<file path="config.mk">
export PLATFORM = asap7
export DESIGN_NAME = mips_multicycle_ctrl
export DESIGN_NICKNAME = d
export VERILOG_FILES = /design/src/rtl/mips_ctrl_pkg.sv /design/src/rtl/mips_ctrl_decode.sv /design/src/rtl/mips_multicycle_ctrl.sv
export SDC_FILE = /design/constraint.sdc
export NUM_CORES = 1
export LEC_CHECK = 0
export ABC_AREA = 1
export BUFFER_PORTS_ARGS = -buffer_cell BUFx3_ASAP7_75t_R
export CORE_UTILIZATION = 45
export CORNER = WC
export DETAILED_ROUTE_END_ITERATION = 10
export GPL_ROUTABILITY_DRIVEN = 0
export GPL_TIMING_DRIVEN = 1
export PLACE_DENSITY = 0.77
export SLEW_MARGIN = 15
export SYNTH_ARGS = -nofsm -noshare
export SYNTH_HDL_FRONTEND = slang
export SYNTH_HIERARCHICAL = 1
export SYNTH_MINIMUM_KEEP_SIZE = 0
export SYNTH_SLANG_ARGS = --single-unit
</file>
<file path="constraint.sdc">
# times in ps, capacitances in fF
create_clock -name clock -period 320 [get_ports clock]
set_input_delay 16 -clock clock [delete_from_list [all_inputs] [get_ports clock]]
set_output_delay 16 -clock clock [all_outputs]
set_load 0.5 [all_outputs]
</file>
<file path="src/rtl/mips_ctrl_pkg.sv">
// Shared encodings for the MIPS multicycle control unit.
// MIPS_CTRL_JUMP_EN adds the j instruction to the supported opcode set.
package mips_ctrl_pkg;

   typedef enum logic [3:0] {
      S_FETCH  = 4'd0,
      S_DECODE = 4'd1,
      S_MEMADR = 4'd2,
      S_MEMRD  = 4'd3,
      S_MEMWB  = 4'd4,
      S_MEMWR  = 4'd5,
      S_EXEC   = 4'd6,
      S_ALUWB  = 4'd7,
      S_BRANCH = 4'd8,
      S_ADDIEX = 4'd9,
      S_ADDIWB = 4'd10,
      S_JUMP   = 4'd11
   } state_e;

   localparam logic [5:0] OP_RTYPE = 6'h00;
   localparam logic [5:0] OP_J     = 6'h02;
   localparam logic [5:0] OP_BEQ   = 6'h04;
   localparam logic [5:0] OP_ADDI  = 6'h08;
   localparam logic [5:0] OP_LW    = 6'h23;
   localparam logic [5:0] OP_SW    = 6'h2B;

   localparam logic [1:0] ALUB_REG     = 2'b00;
   localparam logic [1:0] ALUB_FOUR    = 2'b01;
   localparam logic [1:0] ALUB_IMM     = 2'b10;
   localparam logic [1:0] ALUB_IMM_SH2 = 2'b11;

   localparam logic [1:0] ALUOP_ADD   = 2'b00;
   localparam logic [1:0] ALUOP_SUB   = 2'b01;
   localparam logic [1:0] ALUOP_FUNCT = 2'b10;

   localparam logic [1:0] PCSRC_ALU    = 2'b00;
   localparam logic [1:0] PCSRC_ALUOUT = 2'b01;
   localparam logic [1:0] PCSRC_JUMP   = 2'b10;

   typedef struct packed {
      logic       pc_write;
      logic       branch;
      logic       ir_write;
      logic       i_or_d;
      logic       mem_read;
      logic       mem_write;
      logic       mem_to_reg;
      logic       reg_dst;
      logic       reg_write;
      logic       alu_src_a;
      logic [1:0] alu_src_b;
      logic [1:0] alu_op;
      logic [1:0] pc_src;
      logic       instr_done;
      logic       illegal_op;
   } ctrl_t;

   function automatic logic op_supported(input logic [5:0] op);
      logic ok;
      case (op)
         OP_RTYPE, OP_BEQ, OP_ADDI, OP_LW, OP_SW: ok = 1'b1;
`ifdef MIPS_CTRL_JUMP_EN
         OP_J:                                    ok = 1'b1;
`endif
         default:                                 ok = 1'b0;
      endcase
      return ok;
   endfunction

endpackage

</file>
<file path="src/rtl/mips_ctrl_decode.sv">
// Pure state-to-output decode for the multicycle control FSM (no input qualification).
// JUMP state decode exists only when MIPS_CTRL_JUMP_EN is defined.
module mips_ctrl_decode
   import mips_ctrl_pkg::*;
#(
   parameter int STATE_W = 4
) (
   input  logic [STATE_W-1:0] state_i,
   output ctrl_t              ctrl_o
);

   always_comb begin
      ctrl_o = '0;
      case (state_i)
         STATE_W'(S_FETCH): begin
            ctrl_o.mem_read  = 1'b1;
            ctrl_o.pc_write  = 1'b1;
            ctrl_o.ir_write  = 1'b1;
            ctrl_o.alu_src_b = ALUB_FOUR;
         end
         STATE_W'(S_DECODE): begin
            ctrl_o.alu_src_b = ALUB_IMM_SH2;
         end
         STATE_W'(S_MEMADR): begin
            ctrl_o.alu_src_a = 1'b1;
            ctrl_o.alu_src_b = ALUB_IMM;
         end
         STATE_W'(S_MEMRD): begin
            ctrl_o.mem_read = 1'b1;
            ctrl_o.i_or_d   = 1'b1;
         end
         STATE_W'(S_MEMWB): begin
            ctrl_o.reg_write  = 1'b1;
            ctrl_o.mem_to_reg = 1'b1;
            ctrl_o.instr_done = 1'b1;
         end
         STATE_W'(S_MEMWR): begin
            ctrl_o.mem_write  = 1'b1;
            ctrl_o.i_or_d     = 1'b1;
            ctrl_o.instr_done = 1'b1;
         end
         STATE_W'(S_EXEC): begin
            ctrl_o.alu_src_a = 1'b1;
            ctrl_o.alu_src_b = ALUB_REG;
            ctrl_o.alu_op    = ALUOP_FUNCT;
         end
         STATE_W'(S_ALUWB): begin
            ctrl_o.reg_dst    = 1'b1;
            ctrl_o.reg_write  = 1'b1;
            ctrl_o.instr_done = 1'b1;
         end
         STATE_W'(S_BRANCH): begin
            ctrl_o.alu_src_a  = 1'b1;
            ctrl_o.alu_src_b  = ALUB_REG;
            ctrl_o.alu_op     = ALUOP_SUB;
            ctrl_o.pc_src     = PCSRC_ALUOUT;
            ctrl_o.branch     = 1'b1;
            ctrl_o.instr_done = 1'b1;
         end
         STATE_W'(S_ADDIEX): begin
            ctrl_o.alu_src_a = 1'b1;
            ctrl_o.alu_src_b = ALUB_IMM;
         end
         STATE_W'(S_ADDIWB): begin
            ctrl_o.reg_write  = 1'b1;
            ctrl_o.instr_done = 1'b1;
         end
`ifdef MIPS_CTRL_JUMP_EN
         STATE_W'(S_JUMP): begin
            ctrl_o.pc_src     = PCSRC_JUMP;
            ctrl_o.pc_write   = 1'b1;
            ctrl_o.instr_done = 1'b1;
         end
`endif
         default: ;
      endcase
   end

endmodule

</file>
<file path="src/rtl/mips_multicycle_ctrl.sv">
// Moore multicycle control FSM: state register, next-state logic and mem_ready qualification.
// Build option MIPS_CTRL_JUMP_EN enables the j instruction (opcode 0x02).
module mips_multicycle_ctrl
   import mips_ctrl_pkg::*;
#(
   parameter int STATE_W = 4
) (
   input  logic       clock,
   input  logic       reset,
   input  logic [5:0] opcode,
   input  logic       mem_ready,
   output logic       pc_write,
   output logic       branch,
   output logic       ir_write,
   output logic       i_or_d,
   output logic       mem_read,
   output logic       mem_write,
   output logic       mem_to_reg,
   output logic       reg_dst,
   output logic       reg_write,
   output logic       alu_src_a,
   output logic [1:0] alu_src_b,
   output logic [1:0] alu_op,
   output logic [1:0] pc_src,
   output logic       instr_done,
   output logic       illegal_op
);

   logic [STATE_W-1:0] state_q, state_d;
   ctrl_t              raw, ctrl;
   logic               illegal;

   always_ff @(posedge clock) begin
      if (reset) state_q <= STATE_W'(S_FETCH);
      else       state_q <= state_d;
   end

   always_comb begin
      state_d = STATE_W'(S_FETCH);
      case (state_q)
         STATE_W'(S_FETCH):  state_d = mem_ready ? STATE_W'(S_DECODE) : STATE_W'(S_FETCH);
         STATE_W'(S_DECODE): begin
            case (opcode)
               OP_LW, OP_SW: state_d = STATE_W'(S_MEMADR);
               OP_RTYPE:     state_d = STATE_W'(S_EXEC);
               OP_BEQ:       state_d = STATE_W'(S_BRANCH);
               OP_ADDI:      state_d = STATE_W'(S_ADDIEX);
`ifdef MIPS_CTRL_JUMP_EN
               OP_J:         state_d = STATE_W'(S_JUMP);
`endif
               default:      state_d = STATE_W'(S_FETCH);
            endcase
         end
         STATE_W'(S_MEMADR): state_d = (opcode == OP_SW) ? STATE_W'(S_MEMWR) : STATE_W'(S_MEMRD);
         STATE_W'(S_MEMRD):  state_d = mem_ready ? STATE_W'(S_MEMWB) : STATE_W'(S_MEMRD);
         STATE_W'(S_MEMWR):  state_d = mem_ready ? STATE_W'(S_FETCH) : STATE_W'(S_MEMWR);
         STATE_W'(S_EXEC):   state_d = STATE_W'(S_ALUWB);
         STATE_W'(S_ADDIEX): state_d = STATE_W'(S_ADDIWB);
         default:            state_d = STATE_W'(S_FETCH);
      endcase
   end

   mips_ctrl_decode #(
      .STATE_W (STATE_W)
   ) u_decode (
      .state_i (state_q),
      .ctrl_o  (raw)
   );

   assign illegal = (state_q == STATE_W'(S_DECODE)) && !op_supported(opcode);

   // Memory-completion qualification; reset forces every output low, even mid-instruction.
   always_comb begin
      ctrl = raw;
      if (state_q == STATE_W'(S_FETCH)) begin
         ctrl.pc_write = raw.pc_write & mem_ready;
         ctrl.ir_write = raw.ir_write & mem_ready;
      end
      if (state_q == STATE_W'(S_MEMWR)) ctrl.instr_done = raw.instr_done & mem_ready;
      if (illegal) begin
         ctrl.illegal_op = 1'b1;
         ctrl.instr_done = 1'b1;
      end
      if (reset) ctrl = '0;
   end

   assign pc_write   = ctrl.pc_write;
   assign branch     = ctrl.branch;
   assign ir_write   = ctrl.ir_write;
   assign i_or_d     = ctrl.i_or_d;
   assign mem_read   = ctrl.mem_read;
   assign mem_write  = ctrl.mem_write;
   assign mem_to_reg = ctrl.mem_to_reg;
   assign reg_dst    = ctrl.reg_dst;
   assign reg_write  = ctrl.reg_write;
   assign alu_src_a  = ctrl.alu_src_a;
   assign alu_src_b  = ctrl.alu_src_b;
   assign alu_op     = ctrl.alu_op;
   assign pc_src     = ctrl.pc_src;
   assign instr_done = ctrl.instr_done;
   assign illegal_op = ctrl.illegal_op;

endmodule

</file>
==> run summary <==
============================================================================================
Status                                                                          finished with violations
Violations in the final reports                                                 setup timing
Type of the worst setup path                                                    flop to output pin
Post-synthesis area per instance                                                  0.1002 µm²
Hold-fix buffer count after cts                                                            0
Worst Hold Depth                                                                           4
Main combinational cell family by area after synthesis                          simple AND/OR/NAND/NOR gates
Final layout net count                                                                   193
Total number of placement rows                                                            20
Bufs on Longest Clock Path                                                                 2
CP bufs+invs                                                                               3
Worst-case headroom to the max-slew limit                                             0.5072
Layout Area Growth over Synthesis                                                     44.18%
Wire length of the first global-routing pass                                          444 µm
# DRC                                                                                      0
Root cell of the clock tree                                                            BUFx2
Unrepaired setup endpoints after global routing                                          yes
Number of ports placed on the die boundary                                                27
Half-perimeter wire length after detailed placement                                 210.4 µm
Number of gates on the worst path with buffers counted                                     6
Vias                                                                                    1092
Sum of routed wire segments on M2                                                      88 µm
Cell Pwr Density                                                                 3409 mW/mm²
Highest net fanout along the worst path                                                    5
Global-route usage over all layers                                                   0.05904
Gate Count Post-Synth                                                                    135
Adder-cell share of the synthesized area                                                   0
Leading post-synthesis cells by cell area                                       NOR2x1 (14%), NAND2x1 (13%), AND2x2 (12%), AOI21x1 (9.5%), DFFHQNx1 (8.6%)
Iter 0 DRT Violations                                                                     13
Fraction of layout instances using a drive strength above 1                           0.5604
Post-Syn Area                                                                      13.53 µm²
Critical Path Max Stage Delay                                                          96 ps
Worst path top cell family by delay                                             simple AND/OR/NAND/NOR gates
Data required time at the worst endpoint                                              304 ps
Basic-gate share of the synthesized area counting and, or, nand and nor cells         0.5744
Highest attainable clock frequency                                                  2822 MHz
Final sum of negative setup slack                                                  -424.6 ps
I/O Buffers                                                                               25
Via count of the first global-routing pass                                              1127
Number of buffers inserted during clock tree synthesis                                     3
Cell with the largest stage delay on the worst path                                 DFFHQNx1
Complex-gate fraction of the synthesized area                                         0.1843
Wire length on M4                                                                      14 µm
Final critical path time including I/O delays and setup                             354.4 ps
Leading registers by flop count                                                   state_q x4
Leakage                                                                             320.6 nW
Arrival time worst endpoint                                                           338 ps
Xor and xnor fraction of the mapped netlist area                                     0.01185
Flip-flop count of the largest register after layout                                       4
Share of synthesized area occupied by flip-flops and latches                         0.08621
Die boundary height                                                                 7.483 µm
Wire length after detailed routing                                                    256 µm
Max-cap violation count                                                                    0
Total non-filler cell area in the finished layout                                  19.51 µm²
Inserted Diodes                                                                            0
Total die area                                                                     56.00 µm²
Reg2Reg Depth                                                                              8
Cells traversed along the worst timing path                                     INVx3, BUFx6f, NAND2x2, AND3x2, AND2x2, BUFx3
Highest ir drop seen on vdd                                                          1967 µV
Worst setup slack for register-to-register paths                                      -14 ps
Critical Path End Type                                                            output pin
Pin count of the biggest net entering global routing                                      18
Top cell type by total area after synthesis                                           NOR2x1
Clock insertion delay at the later pin of the skew report                              49 ps
Final period util                                                                      1.108
Leading cell types in the layout, fill and taps excluded                        BUFx3 (30), NOR2x1 (19), AND2x2 (18)
Remaining antenna violation count                                                          0
Number of iterations in the first detailed-routing pass                                    2
Minimum hold slack                                                                  23.92 ps
Final count of pins violating max slew                                                     0
Initial standard-cell utilization of the core                                         0.4594
GRT Residual Overflow                                                                      0
Sink count of the clock tree                                                               4
Wire length on M3                                                                     143 µm
Clock transition at the registers of the reported paths                                13 ps
Core outline area                                                                  29.45 µm²
Die width                                                                           7.483 µm
Number of warnings printed during yosys synthesis                                         33
Mean routed wirelength per cell                                                     1.153 µm
Register containing the most flip-flops in the final layout                          state_q
Final Skew                                                                          1.813 ps
Final count of negative-setup-slack endpoints                                             21
CTS tree                                                                               built
Area post-placement                                                                16.81 µm²
Sort of element at the start of the critical path                                       flop
Final hold violation count                                                                 0
Cell variety after synth                                                                  26
Most common cell after layout, fill and taps aside                                     BUFx3
Yosys top cell area share                                                             0.1422
Final setup slack of the worst path                                                -34.42 ps
Placement-stage worst setup slack                                                  -2.222 ps
Slew @ Worst Pin                                                                    157.7 ps
Flip-flop and latch count after synthesis                                                  4
Via/cell ratio                                                                         4.919
Max H-tree Level                                                                           1
Worst hold-check path type                                                      input port to flop
Power consumption                                                                   66.50 µW
============================================================================================
-- kinds of logic after synthesis --
family                    Yosys count
and+or+nand+nor                    80
buffers and inverters              27
AOI/OAI and AO/OA                  22
DFF                                 4
xor gates and xnor gates            1
other                               1
-- path summary, 6_finish.rpt --
check / start / endpoint
max reg2reg: state_q[1]$_SDFF_PP0_ / state_q[1]$_SDFF_PP0_
max: state_q[0]$_SDFF_PP0_ / mem_read
min reg2reg: state_q[3]$_SDFF_PP0_ / state_q[3]$_SDFF_PP0_
min: mem_ready / state_q[0]$_SDFF_PP0_
-- power by group --
group	internal, mW	total (mW)	switching [mW]
sequential	0.0127	0.0135	0.000818
combinational	0.0210	0.0415	0.0202
clock	0.00732	0.0114	0.00409
total	0.0411	0.0665	0.0251
-- repair_timing --
action	CTS	global route
setup endpoints to repair	18	21
setup buffers	15	5
pin swaps	18	15
gates resized for setup	16	8
-- per-layer routing --
layer  track usage  vias to the layer above  share of wire
M3          0.1397                       40           0.56
M4         0.01378                       13          0.055
M5         0.02222                        0          0.039
M1               -                      500              -
M2          0.1069                      539           0.34
M7               0                        -              0
M6               0                        0              0
-- cells in the mapped netlist --
library cell and n:
NOR2x2 4, BUFx12f 1, NAND2x2 3, OR2x2 2
AO21x1 2, INVx1 12, INVx8 1, AND2x2 19
BUFx2 6, NAND2x1 20, OA21x2 1, TIELOx1 1
INVx3 2, INVx6 1, NOR3x1 2, XNOR2x2 1
AND2x4 1, AOI21x1 11, INVx4 1, AND3x2 1
NOR2x1 22, DFFHQNx1 4, AND3x1 4, INVx2 3
OAI21x1 8, NAND3x1 2
-- area by class of cell --
type                            instances  area [µm²]
Tap cell                               40       1.166
Timing Repair Buffer                   50       4.666
Fill cell                             177       9.944
Multi-Input combinational cell        103       10.95
Clock buffer                            3      0.2187
Tie cell                                2     0.08748
Sequential cell                         4       1.166
Inverter                               20       1.254
-- through the flow --
stage,util,instances
2_1_floorplan,-,136
3_3_place_gp,0.5708,201
3_5_place_dp,0.5708,201
4_1_cts,0.6386,218
5_1_grt,0.6624,222
6_report,0.6624,222
-- tightest hold or removal path, cell delays in order --
cell	delay, ps
BUFx3	23
NOR2x1	17
NOR2x1	18
AOI21x1	16
Power figures use the tool's default switching activity.
